$ cat src/rtl/rand_arbiter.sv
// rand_arbiter: round-robin arbiter that hands out one random byte per grant.
// Each grant walks IDLE -> STEP -> LOAD -> DELIVER. STEP advances an external
// LFSR for one cycle. LOAD captures the LFSR byte. DELIVER presents it with
// rand_valid.
// Reseed requests are remembered until the next IDLE and always win over
// pending grants there.
// Optional build macro: SEED_ZERO_GUARD_EN. When it is defined, a zero
// seed_in is replaced by DEFAULT_SEED at the moment it is latched.
module rand_arbiter #(
    parameter logic [14:0] DEFAULT_SEED = 15'h4A5D
) (
    input  logic        clk,
    input  logic        rst,
    input  logic [3:0]  req,
    output logic [3:0]  gnt,
    output logic        rand_valid,
    output logic [7:0]  rand_data,
    input  logic        reseed_req,
    input  logic [14:0] seed_in,
    output logic        lfsr_rst,
    output logic [14:0] lfsr_seed,
    output logic        lfsr_enable,
    input  logic [7:0]  lfsr_rand
);

    typedef enum logic [2:0] {
        IDLE    = 3'd0,
        SEED    = 3'd1,
        STEP    = 3'd2,
        LOAD    = 3'd3,
        DELIVER = 3'd4
    } state_t;

    state_t      state_r;
    state_t      state_next_s;
    logic [1:0]  last_grant_r;
    logic [1:0]  win_idx_s;
    logic [14:0] seed_hold_r;
    logic        reseed_pend_r;
    logic [14:0] load_seed_s;
    logic [3:0]  gnt_r;
    logic        rand_valid_r;
    logic [7:0]  rand_data_r;
    logic        lfsr_rst_r;
    logic [14:0] lfsr_seed_r;
    logic        lfsr_enable_r;

    // Optional zero-seed substitution applied when a seed is latched.
    function automatic logic [14:0] guard_seed(input logic [14:0] seed);
`ifdef SEED_ZERO_GUARD_EN
        guard_seed = (seed == 15'h0000) ? DEFAULT_SEED : seed;
`else
        guard_seed = seed;
`endif
    endfunction

    // Round-robin winner: first requester found scanning upward from last_grant+1.
    always_comb begin : rr_pick
        logic [1:0] cand_v;
        logic       found_v;
        win_idx_s = last_grant_r;
        cand_v    = 2'd0;
        found_v   = 1'b0;
        for (int k = 1; k <= 4; k++) begin
            cand_v = last_grant_r + k[1:0];
            if (!found_v && req[cand_v]) begin
                win_idx_s = cand_v;
                found_v   = 1'b1;
            end else begin
                found_v   = found_v;
            end
        end
    end

    // Seed used on entry to SEED from IDLE: a same-cycle pulse bypasses the hold register.
    always_comb begin
        load_seed_s = seed_hold_r;
        if (reseed_req) begin
            load_seed_s = guard_seed(seed_in);
        end else begin
            load_seed_s = seed_hold_r;
        end
    end

    // Next-state logic. The post-reset SEED visit spends one cycle before the load pulse.
    always_comb begin
        state_next_s = state_r;
        case (state_r)
            IDLE: begin
                if (reseed_req || reseed_pend_r) begin
                    state_next_s = SEED;
                end else if (req != 4'b0000) begin
                    state_next_s = STEP;
                end else begin
                    state_next_s = IDLE;
                end
            end
            SEED: begin
                if (lfsr_rst_r) begin
                    state_next_s = IDLE;
                end else begin
                    state_next_s = SEED;
                end
            end
            STEP:    state_next_s = LOAD;
            LOAD:    state_next_s = DELIVER;
            DELIVER: state_next_s = IDLE;
            default: state_next_s = SEED;
        endcase
    end

    // State register.
    always_ff @(posedge clk) begin
        if (rst) begin
            state_r <= SEED;
        end else begin
            state_r <= state_next_s;
        end
    end

    // Reseed capture: newest seed always held; a request outside IDLE waits as pending.
    always_ff @(posedge clk) begin
        if (rst) begin
            seed_hold_r   <= DEFAULT_SEED;
            reseed_pend_r <= 1'b0;
        end else begin
            if (reseed_req) begin
                seed_hold_r <= guard_seed(seed_in);
            end else begin
                seed_hold_r <= seed_hold_r;
            end
            if (state_r == IDLE) begin
                reseed_pend_r <= 1'b0;
            end else begin
                reseed_pend_r <= reseed_pend_r | reseed_req;
            end
        end
    end

    // LFSR control: reset/load pulse while in SEED, enable pulse while in STEP.
    always_ff @(posedge clk) begin
        if (rst) begin
            lfsr_rst_r    <= 1'b0;
            lfsr_seed_r   <= DEFAULT_SEED;
            lfsr_enable_r <= 1'b0;
        end else begin
            lfsr_rst_r    <= (state_next_s == SEED);
            lfsr_enable_r <= (state_next_s == STEP);
            if (state_r == IDLE && state_next_s == SEED) begin
                lfsr_seed_r <= load_seed_s;
            end else begin
                lfsr_seed_r <= lfsr_seed_r;
            end
        end
    end

    // Grant: set on IDLE->STEP, held through DELIVER, cleared on leaving DELIVER.
    always_ff @(posedge clk) begin
        if (rst) begin
            gnt_r        <= 4'b0000;
            last_grant_r <= 2'd3;
        end else begin
            if (state_r == IDLE && state_next_s == STEP) begin
                gnt_r        <= 4'b0001 << win_idx_s;
                last_grant_r <= win_idx_s;
            end else if (state_r == DELIVER) begin
                gnt_r        <= 4'b0000;
                last_grant_r <= last_grant_r;
            end else begin
                gnt_r        <= gnt_r;
                last_grant_r <= last_grant_r;
            end
        end
    end

    // Random byte: captured at the end of LOAD and held; valid pulses during DELIVER.
    always_ff @(posedge clk) begin
        if (rst) begin
            rand_data_r  <= 8'h00;
            rand_valid_r <= 1'b0;
        end else begin
            rand_valid_r <= (state_r == LOAD);
            if (state_r == LOAD) begin
                rand_data_r <= lfsr_rand;
            end else begin
                rand_data_r <= rand_data_r;
            end
        end
    end

    assign gnt         = gnt_r;
    assign rand_valid  = rand_valid_r;
    assign rand_data   = rand_data_r;
    assign lfsr_rst    = lfsr_rst_r;
    assign lfsr_seed   = lfsr_seed_r;
    assign lfsr_enable = lfsr_enable_r;

endmodule

$ cat config.mk
export PLATFORM = ihp-sg13g2
export DESIGN_NAME = rand_arbiter
export DESIGN_NICKNAME = d
export VERILOG_FILES = /design/src/rtl/rand_arbiter.sv
export SDC_FILE = /design/constraint.sdc
export NUM_CORES = 1
export LEC_CHECK = 0
export BUFFER_PORTS_ARGS = -buffer_cell sg13g2_buf_2
export CORE_MARGIN = 24
export CORE_UTILIZATION = 37
export CTS_CLUSTER_DIAMETER = 100
export DETAILED_ROUTE_END_ITERATION = 10
export HOLD_SLACK_MARGIN = 0.1
export PLACE_DENSITY = 0.6
export SYNTH_ARGS = -nofsm -noshare
export SYNTH_HDL_FRONTEND = slang
export SYNTH_SLANG_ARGS = --single-unit
$ cat constraint.sdc
create_clock -name clk -period 0.83 [get_ports clk]
set_input_delay 0.1245 -clock clk [delete_from_list [all_inputs] [get_ports clk]]
set_output_delay 0.1245 -clock clk [all_outputs]
set_load 0.01 [all_outputs]
==> results of run 1 <==
## placed cells by master (no fill, tap or decap), types with 2 or more instances in the layout
cell,synthesis,routed
o21ai_1,11,11
buf_4,1,13
nor3_1,10,2
tiehi,1,50
nand2b_1,13,13
nor2_1,17,7
nand2_2,0,8
nor2b_1,4,4
buf_8,1,4
buf_2,3,67
a21oi_1,14,14
dlygate4sd3_1,0,8
or2_1,3,3
nand2_1,34,26
nor2_2,1,11
inv_1,5,11
nand3_1,13,13
nor3_2,1,9
and2_1,8,8
a21o_1,2,2
dfrbpq_1,50,47
buf_1,6,23
mux2_1,15,15
dfrbpq_2,0,3
## final timing paths
path,from,slack [ps],cells after the start,to
setup / recovery,state_r[1],-70,6,lfsr_rst
hold / removal,rst,120,3,rand_data[2]
setup reg to reg,state_r[1],-70,6,lfsr_rst
hold reg to reg,rand_data[4],300,2,rand_data[4]
## metal layers
layer | track usage | share of wire
Metal2 | 0.1280 | 0.57
Metal4 | 0 | 0.0069
Metal5 | 0 | 0
Metal3 | 0.07387 | 0.42
## repair_timing
| item | 4_1_cts | 5_1_grt |
|---|---|---|
| hold endpoints to repair | 8 | 0 |
| gates resized for setup | 22 | 10 |
| pin swaps | 9 | 3 |
| setup buffers | 1 | 2 |
| hold buffers | 8 | 0 |
| endpoints found under the setup margin | 30 | 33 |
## final cells by class
cell class,count,share of cell area
multi-input cells,152,0.2795
flip-flops and latches,50,0.4342
clock inverters,6,0.005777
clock buffers,10,0.02439
repair buffers,105,0.1858
tie cells,50,0.06418
inverters,6,0.006098
## power by group through the flow
stage                     Sequential, µW  Combinational [µW]  Clock [µW]
final                               3540                 922         968
after global routing                3550                1030        1110
after CTS                           3540                 919        1020
after detailed placement            3580                 825           0
after global placement              3580                 818           0
after floorplan                     3610                 462           0
## worst reg2reg max path: stages (launching register included)
cell and delay [ps]:
dfrbpq_2 200, nor3_2 140, buf_1 100, nand2b_1 80
buf_4 120, buf_1 80, a21oi_1 60
## cells by family (layout without fill, tap and decap cells)
logic type | count (synthesis) | after routing
compound gates | 28 | 28
flops | 50 | 50
buf+inv | 18 | 127
simple gates | 109 | 109
other cells | 1 | 50
mux | 15 | 15
## registers in the layout, summed over array words and instances (netlist names), 2 cells and up
name,count
lfsr_seed,15
last_grant_r,2
state_r,3
seed_hold_r,15
rand_data,8
gnt,4
## stage by stage
step | TNS [ps] | util | hold WS, ps
after floorplan | -175.3 | - | 230.3
after global placement | -604.1 | 0.4837 | 284.8
after detailed placement | -934.6 | 0.4837 | 293.2
after CTS | -740.3 | 0.5231 | 113.6
after global routing | -2861 | 0.5270 | 103.6
final | -974.7 | 0.5270 | 116.6
==> qor.csv, run 1 <==
stage;metric;value;unit
setup_path;Setup Crit Path Kind;reg -> reg;
finish;Area Overhead vs Synth;37.82;%
power_and_ir_drop;Clock Power Share;0.178;
placed_design;IO buf count;59;
timing;Final Critical Period;897.6;ps
placed_design;dpl cell area;5189;µm²
timing;relative slew slack;0.9029;
power_and_ir_drop;Seq pwr share;0.652;
setup_path;CP delay by family, top;buffers and inverters;
setup_path;CP Cell Sequence;nor3_2 > buf_1 > nand2b_1 > buf_4 > buf_1 > a21oi_1;
route;vias per cell;4.807;
finish;# diodes;0;
route;WL final;8227;µm
cts;Clk Latency, worst-skew pair;240;ps
global_route;GR Util All Layers;0.04893;
setup_path;CP required;940;ps
route;DRT iter0 DRCs;91;
synth;number of library cell types mapped by synthesis;29;
cts;htree depth;3;
floorplan;die height;153.3;µm
synth;top-area cell type share of the netlist area;0.5971;
global_route;largest net degree at the start of global routing;9;
floorplan;site row count;27;
route;Metal3 wire len;3493;µm
power_and_ir_drop;overall power;5429;µW
synth;Simple-Gate Fraction of Synth Area;0.2247;
synth;Yosys reg bits;50;
setup_path;Critical Path AT;1010;ps
outcome;status;finished with violations;
synth;xor-xnor portion of the synthesized cell area;0;
synth;Cell Area, Synth;4102;µm²
synth;count leader, synth;dfrbpq_1;
timing;Final Max Slew Viols;0;
power_and_ir_drop;Comb power frac;0.170;
synth;synth top area cells;dfrbpq_1, mux2_1, nand2_1, a21oi_1, nor2_1;
route;Post-route DRC;0;
route;ANT nets after route;0;
timing;Clock Skew;5.621;ps
power_and_ir_drop;switching power;1068;µW
synth;post-synth top area cell;dfrbpq_1;
hold_path;worst min path class;in -> reg;
timing;Final Setup Violations;23;
finish;nets;404;
global_route;vias in the first global route;1901;
synth;Post-Synthesis Cells;221;
finish;Register Area;2455;µm²
floorplan;I/O pin total;60;
finish;Non-Filler Instances;379;
power_and_ir_drop;Sw Share;0.1968;
power_and_ir_drop;cell internal pwr;4360;µW
timing;Final Hold Viols;0;
route;wire length on Metal4;57;µm
synth;post-synthesis compound-gate area fraction;0.06412;
cts;CTS tree;built;
finish;fillcell total;638;
synth;Synth warnings;1;
finish;area of the multi-input gates;1580;µm²
floorplan;Starting Density;0.3824;
timing;Final period util;1.081;
power_and_ir_drop;Leak;0.3433;µW
global_route;first-pass GRT wire length;12470;µm
timing;worst-margin pin slew;243.4;ps
outcome;failing checks;setup timing;
global_route;GRT Residual Overflow;0;
setup_path;CP max-delay cell;dfrbpq_2;
synth;largest family of logic cells by synthesized area;simple AND/OR/NAND/NOR gates;
placed_design;dpl ws;-88.32;ps
placed_design;Placed Instances;353;
cts;clk buf depth;2;
timing;RSZ-0062 raised after global routing;true;
timing;max-fanout violation count;0;
flow_run;max_cap viols;0;
floorplan;Well-Tap Cells;0;
power_and_ir_drop;Max VDD drop;0.006903;V
cts;CTS clk-pin slew, worst paths;50;ps
synth;Avg Cell Area, Syn;18.56;µm²
placed_design;GP Congestion;0.4931;
setup_path;Crit. End Element;register;
synth;sequential area share after synthesis;0.5971;
synth;Main synth FF type;dfrbpq_1;
cts;CTS sink cnt;50;
cts;clock root cell;buf_4;
power_and_ir_drop;Power Dens Cells;960.3;nW/µm²
placed_design;DP Wirelength;6458;µm
finish;fraction of layout cells with a size suffix above 1;0.3087;
route;wire per inst;21.71;µm
timing;final worst slack;-67.57;ps
floorplan;area of the die;23500;µm²
setup_path;CP Buf/Inv Count;3;
setup_path;CP startpoint kind;register;
route;WL Metal2;4676;µm
cts;CTS buffer count;9;
setup_path;CP most frequent cell;buf_1;
floorplan;core area;10730;µm²
floorplan;Die X;153.3;µm
synth;mux share of post-synthesis cell area;0.06634;
finish;final non-filler cell area;5654;µm²
route;via count;1822;
global_route;initial antenna violation count;0;
setup_path;crit-path max FO;8;
route;Pre-Repair DR Iteration Count;4;
synth;top cells by count, synth;dfrbpq_1, nand2_1, nor2_1, mux2_1, a21oi_1;
timing;FMAX;1.114;GHz
setup_path;CP peak stage delay;200;ps
Power figures use the tool's default switching activity.
==> run 2, diff against run 1 <==
--- a/config.mk
+++ b/config.mk
@@ -8,10 +8,11 @@
 export BUFFER_PORTS_ARGS = -buffer_cell sg13g2_buf_2
 export CORE_MARGIN = 24
 export CORE_UTILIZATION = 37
+export CTS_BUF_LIST = sg13g2_buf_16
 export CTS_CLUSTER_DIAMETER = 100
 export DETAILED_ROUTE_END_ITERATION = 10
 export HOLD_SLACK_MARGIN = 0.1
-export PLACE_DENSITY = 0.6
+export PLACE_DENSITY = 0.62
 export SYNTH_ARGS = -nofsm -noshare
 export SYNTH_HDL_FRONTEND = slang
 export SYNTH_SLANG_ARGS = --single-unit
==> run 2 against run 1 <==
  * Flip-flop and latch count is the same
  * Non-clock buffer count is 5 lower
  * Routed wire length down 1.7%
  * Critical path type unchanged
  * Utilization is 2.7 points higher
  * The run still ends with setup timing unresolved
  * Die area unchanged
  * Clock skew fell by 2.1 ps
  * Critical endpoint is now lfsr_seed[10]
  * Power grew 28%
  * Register-to-register slack got worse by 40 ps
  * Critical path depth fell by 1
==> qor.csv, run 2 (synthesized netlist as in run 1, its figures left out) <==
stage;metric;value;unit
finish;commonest non-fill, non-tap cell in the layout;buf_2;
setup_path;CP peak stage delay;240;ps
route;via count;1755;
setup_path;CP most frequent cell;nor3_2;
setup_path;CP Buf/Inv Count;1;
timing;Hold Slack;132.0;ps
power_and_ir_drop;switching power;1304;µW
power_and_ir_drop;cell internal pwr;5635;µW
finish;fillcell total;621;
cts;htree depth;3;
floorplan;area of the die;23500;µm²
global_route;initial antenna violation count;0;
global_route;GRT Residual Overflow;0;
timing;Final Critical Period;934.1;ps
finish;fraction of layout cells with a size suffix above 1;0.3342;
timing;total negative slack;-1551;ps
finish;most frequent cells in the layout;buf_2, tiehi, dfrbpq_1, nand2_1, buf_1;
placed_design;dpl ws;-82.77;ps
power_and_ir_drop;Seq pwr share;0.514;
setup_path;CP delay by family, top;simple AND/OR/NAND/NOR gates;
finish;nets;399;
global_route;first-pass GRT wire length;12360;µm
floorplan;site row count;27;
floorplan;core area;10730;µm²
setup_path;CP required;860;ps
finish;final core occ;0.5540;
cts;CTS sink cnt;50;
cts;clock root cell;buf_16;
power_and_ir_drop;Power Dens Cells;1168;nW/µm²
floorplan;Well-Tap Cells;0;
timing;Final Hold Viols;0;
timing;worst-margin pin slew;236.1;ps
cts;Clk Latency, worst-skew pair;160;ps
route;wire per inst;21.62;µm
power_and_ir_drop;Max VDD drop;0.008939;V
finish;# diodes;0;
route;WL final;8086;µm
route;Post-route DRC;0;
hold_path;worst min path class;in -> reg;
setup_path;Setup Crit Path Kind;reg -> reg;
route;vias per cell;4.693;
timing;relative slew slack;0.9058;
power_and_ir_drop;Comb power frac;0.149;
setup_path;Critical Path AT;970;ps
placed_design;GP Congestion;0.5049;
outcome;failing checks;setup timing;
power_and_ir_drop;Clock Power Share;0.337;
timing;final worst slack;-104.1;ps
setup_path;CP startpoint kind;register;
floorplan;Die X;153.3;µm
timing;Final Setup Violations;21;
timing;FMAX;1.071;GHz
power_and_ir_drop;Sw Share;0.1879;
floorplan;I/O pin total;60;
floorplan;Starting Density;0.3824;
global_route;vias in the first global route;1976;
power_and_ir_drop;Leak;0.3355;µW
placed_design;DP Wirelength;6366;µm
setup_path;crit-path max FO;8;
timing;Final period util;1.125;
outcome;status;finished with violations;
finish;Area Overhead vs Synth;44.89;%
global_route;largest net degree at the start of global routing;9;
flow_run;max_cap viols;0;
setup_path;CP Cell Sequence;nor3_2 > nor2b_2 > buf_8 > nor2_2 > nor3_2;
setup_path;Crit. End Element;register;
cts;clk buf depth;2;
timing;Clock Skew;3.503;ps
cts;CTS buffer count;9;
timing;max-fanout violation count;0;
finish;final non-filler cell area;5944;µm²
placed_design;dpl cell area;5198;µm²
route;DRT iter0 DRCs;123;
route;ANT nets after route;0;
cts;CTS tree;built;
floorplan;die height;153.3;µm
placed_design;IO buf count;59;
setup_path;CP max-delay cell;nor2b_2;
route;Pre-Repair DR Iteration Count;4;
global_route;GR Util All Layers;0.04775;
timing;Final Max Slew Viols;0;
cts;CTS clk-pin slew, worst paths;20;ps
timing;RSZ-0062 raised after global routing;true;
==> run 2: cell types whose count changed in the layout (fill, tap and decap cells not counted), moves of 3 or more <==
cell           before  now
buf_1              23   18
buf_16              0   10
buf_2              67   70
buf_4              13    1
buf_8               4   10
dlygate4sd3_1       8    0
==> run 2: power groups by stage <==
stage,combinational (µW),clock (µW),sequential [µW]
6_report,1030,2340,3570
5_1_grt,1140,2480,3590
4_1_cts,976,2390,3570
3_5_place_dp,827,0,3590
3_3_place_gp,820,0,3580
2_1_floorplan,462,0,3610
==> run 2: path summary, 6_finish.rpt <==
path	start	endpoint	slack (ps)	cells past startpoint
max	state_r[2]	lfsr_seed[10]	-100	5
min	lfsr_rand[5]	rand_data[5]	130	3
max reg2reg	state_r[2]	lfsr_seed[10]	-100	5
min reg2reg	rand_data[6]	rand_data[6]	300	2
==> run 2: tightest hold or removal path: cells and delay by family <==
| family | cells | cell delay [ps] |
|---|---|---|
| buf+inv | 1 | 60 |
| simple gates | 1 | 30 |
| compound gates | 1 | 40 |
==> run 2: per-stage QoR <==
step	std cells	power [µW]
floorplan	270	4071
global placement	355	4399
detailed placement	355	4413
CTS	377	6929
global route	374	7206
finish	374	6940
==> run 2: per-layer routing <==
layer | global-route usage | wire length, µm | up-vias
Metal1 | - | - | 1025
Metal2 | 0.1238 | 4675 | 726
Metal3 | 0.07298 | 3380 | 4
Metal4 | 0 | 31 | 0
Metal5 | 0 | 0 | -
==> run 2: final cells by class <==
| class | count | area [µm²] | area share |
|---|---|---|---|
| flip-flops and latches | 50 | 2455 | 0.4130 |
| clock inverters | 7 | 38.10 | 0.006410 |
| inverters | 6 | 34.47 | 0.005800 |
| repair buffers | 100 | 1061 | 0.1786 |
| tie cells | 50 | 362.9 | 0.06105 |
| multi-input cells | 152 | 1584 | 0.2665 |
| clock buffers | 9 | 408.2 | 0.06868 |
==> run 2: what timing repair did <==
| action | 4_1_cts | 5_1_grt |
|---|---|---|
| setup endpoints to repair | 29 | 33 |
| pin swaps | 10 | 2 |
| resized for setup | 28 | 16 |
| setup buffers | 6 | 2 |
| hold buffers | 0 | 0 |
==> run 3, diff against run 2 <==
--- a/config.mk
+++ b/config.mk
@@ -11,8 +11,9 @@
 export CTS_BUF_LIST = sg13g2_buf_16
 export CTS_CLUSTER_DIAMETER = 100
 export DETAILED_ROUTE_END_ITERATION = 10
+export GPL_TIMING_DRIVEN = 0
 export HOLD_SLACK_MARGIN = 0.1
-export PLACE_DENSITY = 0.62
+export PLACE_DENSITY = 0.6
 export SYNTH_ARGS = -nofsm -noshare
 export SYNTH_HDL_FRONTEND = slang
 export SYNTH_SLANG_ARGS = --single-unit
==> constraint.sdc (replaced) <==
create_clock -name clk -period 0.9 [get_ports clk]
set_input_delay 0.135 -clock clk [delete_from_list [all_inputs] [get_ports clk]]
set_output_delay 0.135 -clock clk [all_outputs]
set_load 0.01 [all_outputs]
==> run 3 against run 2 <==
  * Register-to-register slack gained 30 ps
  * The flow still finishes with violations (setup timing)
  * Non-clock buffer count down 6
  * Largest cell class unchanged
  * Critical path type unchanged
  * Combinational power down 5%
  * Cell count decreased by 1.9%
  * Setup slack better by 30 ps
  * Worst hold slack improved by 12 ps
  * Utilization shrank 0.47 points
  * Critical endpoint is now lfsr_seed[13]
  * Highest routed layer unchanged
  * Routed wire length is 3.8% higher
  * First-iteration DRC count decreased by 46%
  * Power shrank 7.5%
==> qor.csv, run 3 (synthesized netlist as in run 1, its figures left out) <==
stage;metric;value;unit
outcome;status;finished with violations;
outcome;failing checks;setup timing;
setup_path;CP startpoint kind;register;
setup_path;crit-path max FO;7;
route;via count;1780;
route;ANT nets after route;0;
cts;Clk Latency, worst-skew pair;160;ps
finish;# diodes;0;
power_and_ir_drop;Leak;0.3433;µW
power_and_ir_drop;Power Dens Cells;1089;nW/µm²
setup_path;Worst Setup SP;state_r[0];
timing;Final Hold Viols;0;
route;Post-route DRC;0;
timing;RSZ-0062 raised after global routing;true;
cts;htree depth;3;
placed_design;IO buf count;57;
cts;clk buf depth;2;
floorplan;Well-Tap Cells;0;
finish;Area Overhead vs Synth;43.65;%
cts;CTS tree;built;
placed_design;DP Wirelength;6279;µm
global_route;GRT Residual Overflow;0;
cts;CTS buffer count;9;
setup_path;Critical Path AT;1010;ps
timing;worst-margin pin slew;268.7;ps
route;vias per cell;4.850;
finish;fillcell total;599;
route;Pre-Repair DR Iteration Count;4;
finish;nets;393;
power_and_ir_drop;Max VDD drop;0.008421;V
finish;most frequent cells in the layout;buf_2, tiehi, dfrbpq_1, nand2_1, buf_1;
route;wire per inst;22.88;µm
floorplan;site row count;27;
global_route;largest net degree at the start of global routing;9;
cts;CTS sink cnt;50;
global_route;initial antenna violation count;0;
route;DRT iter0 DRCs;67;
setup_path;r2r startpoint;state_r[0];
setup_path;Crit. End Element;register;
floorplan;core area;10730;µm²
timing;total negative slack;-848.6;ps
timing;Final Critical Period;973.8;ps
timing;Final Max Slew Viols;0;
cts;clock root cell;buf_16;
setup_path;Setup Crit Path Kind;reg -> reg;
floorplan;Die X;153.3;µm
cts;CTS clk-pin slew, worst paths;20;ps
floorplan;die height;153.3;µm
timing;Final Setup Violations;20;
hold_path;min-delay src;lfsr_rand[3];
floorplan;area of the die;23500;µm²
floorplan;I/O pin total;60;
route;WL Metal2;4622;µm
route;WL final;8396;µm
route;Metal3 wire len;3752;µm
timing;FMAX;1.027;GHz
timing;max-fanout violation count;0;
finish;commonest non-fill, non-tap cell in the layout;buf_2;
hold_path;worst min path class;in -> reg;
finish;fraction of layout cells with a size suffix above 1;0.3052;
placed_design;GP Congestion;0.5008;
global_route;GR Util All Layers;0.04977;
global_route;vias in the first global route;2020;
floorplan;Starting Density;0.3824;
timing;final worst slack;-73.79;ps
cts;hold_buf cts;0;
timing;Final period util;1.082;
flow_run;max_cap viols;0;
setup_path;CP required;930;ps
global_route;first-pass GRT wire length;12920;µm
route;wire length on Metal4;21;µm
power_and_ir_drop;overall power;6418;µW
timing;Clock Skew;1.433;ps
timing;relative slew slack;0.8929;
[run 3: cell types whose count changed in the layout (fill, tap and decap cells not counted), sizes merged]
cell	before	now
buf	109	103
inv	13	12
[run 3: area by class of cell]
class | instances | area (µm²) | share of cell area
Timing Repair Buffer | 84 | 872.7 | 0.1481
Clock inverter | 6 | 32.66 | 0.005542
Inverter | 6 | 34.47 | 0.005850
Sequential cell | 50 | 2455 | 0.4166
Clock buffer | 9 | 408.2 | 0.06927
Tie cell | 50 | 362.9 | 0.06158
Multi-Input combinational cell | 152 | 1542 | 0.2617
Buffer | 10 | 185.1 | 0.03140
[run 3: final timing paths]
path              depth (start not counted)       endpoint  slack, ps
setup / recovery                          8  lfsr_seed[13]        -70
hold / removal                            3   rand_data[3]        140
setup reg to reg                          8  lfsr_seed[13]        -70
hold reg to reg                           2   rand_data[0]        290
[run 3: metal layers]
layer | share of wire | global-route usage
Metal2 | 0.55 | 0.1234
Metal3 | 0.45 | 0.08039
Metal4 | 0.0025 | 0
Metal5 | 0 | 0
[run 3: metrics by stage]
stage / std cells / util / hold WS [ps] / instance area [µm²] / worst slack, ps
floorplan: 270 / - / 240.8 / 4458 / 11.26
global placement: 327 / 0.4637 / 286.6 / 4975 / -126.4
detailed placement: 335 / 0.4691 / 291.1 / 5033 / -358.1
CTS: 365 / 0.5368 / 133.8 / 5759 / -48.88
global route: 367 / 0.5493 / 134.4 / 5893 / -130.9
finish: 367 / 0.5493 / 144.0 / 5893 / -73.79
[run 3: critical path, stage by stage (launching register included)]
cell	delay, ps
dfrbpq_2	180
nor3_2	100
buf_2	100
nand2b_1	80
buf_8	100
buf_1	80
buf_8	90
nor2_2	60
nor3_2	40
[run 3: what timing repair did]
item | 4_1_cts | 5_1_grt
setup buffers | 15 | 5
setup endpoints to repair | 30 | 29
pin swaps | 14 | 8
hold endpoints to repair | 0 | 0
resized for setup | 26 | 19
[run 3: power breakdown]
group | switching, µW | total [µW] | internal (µW)
Clock | 684 | 2160 | 1470
Combinational | 449 | 978 | 529
Sequential | 66.6 | 3280 | 3220
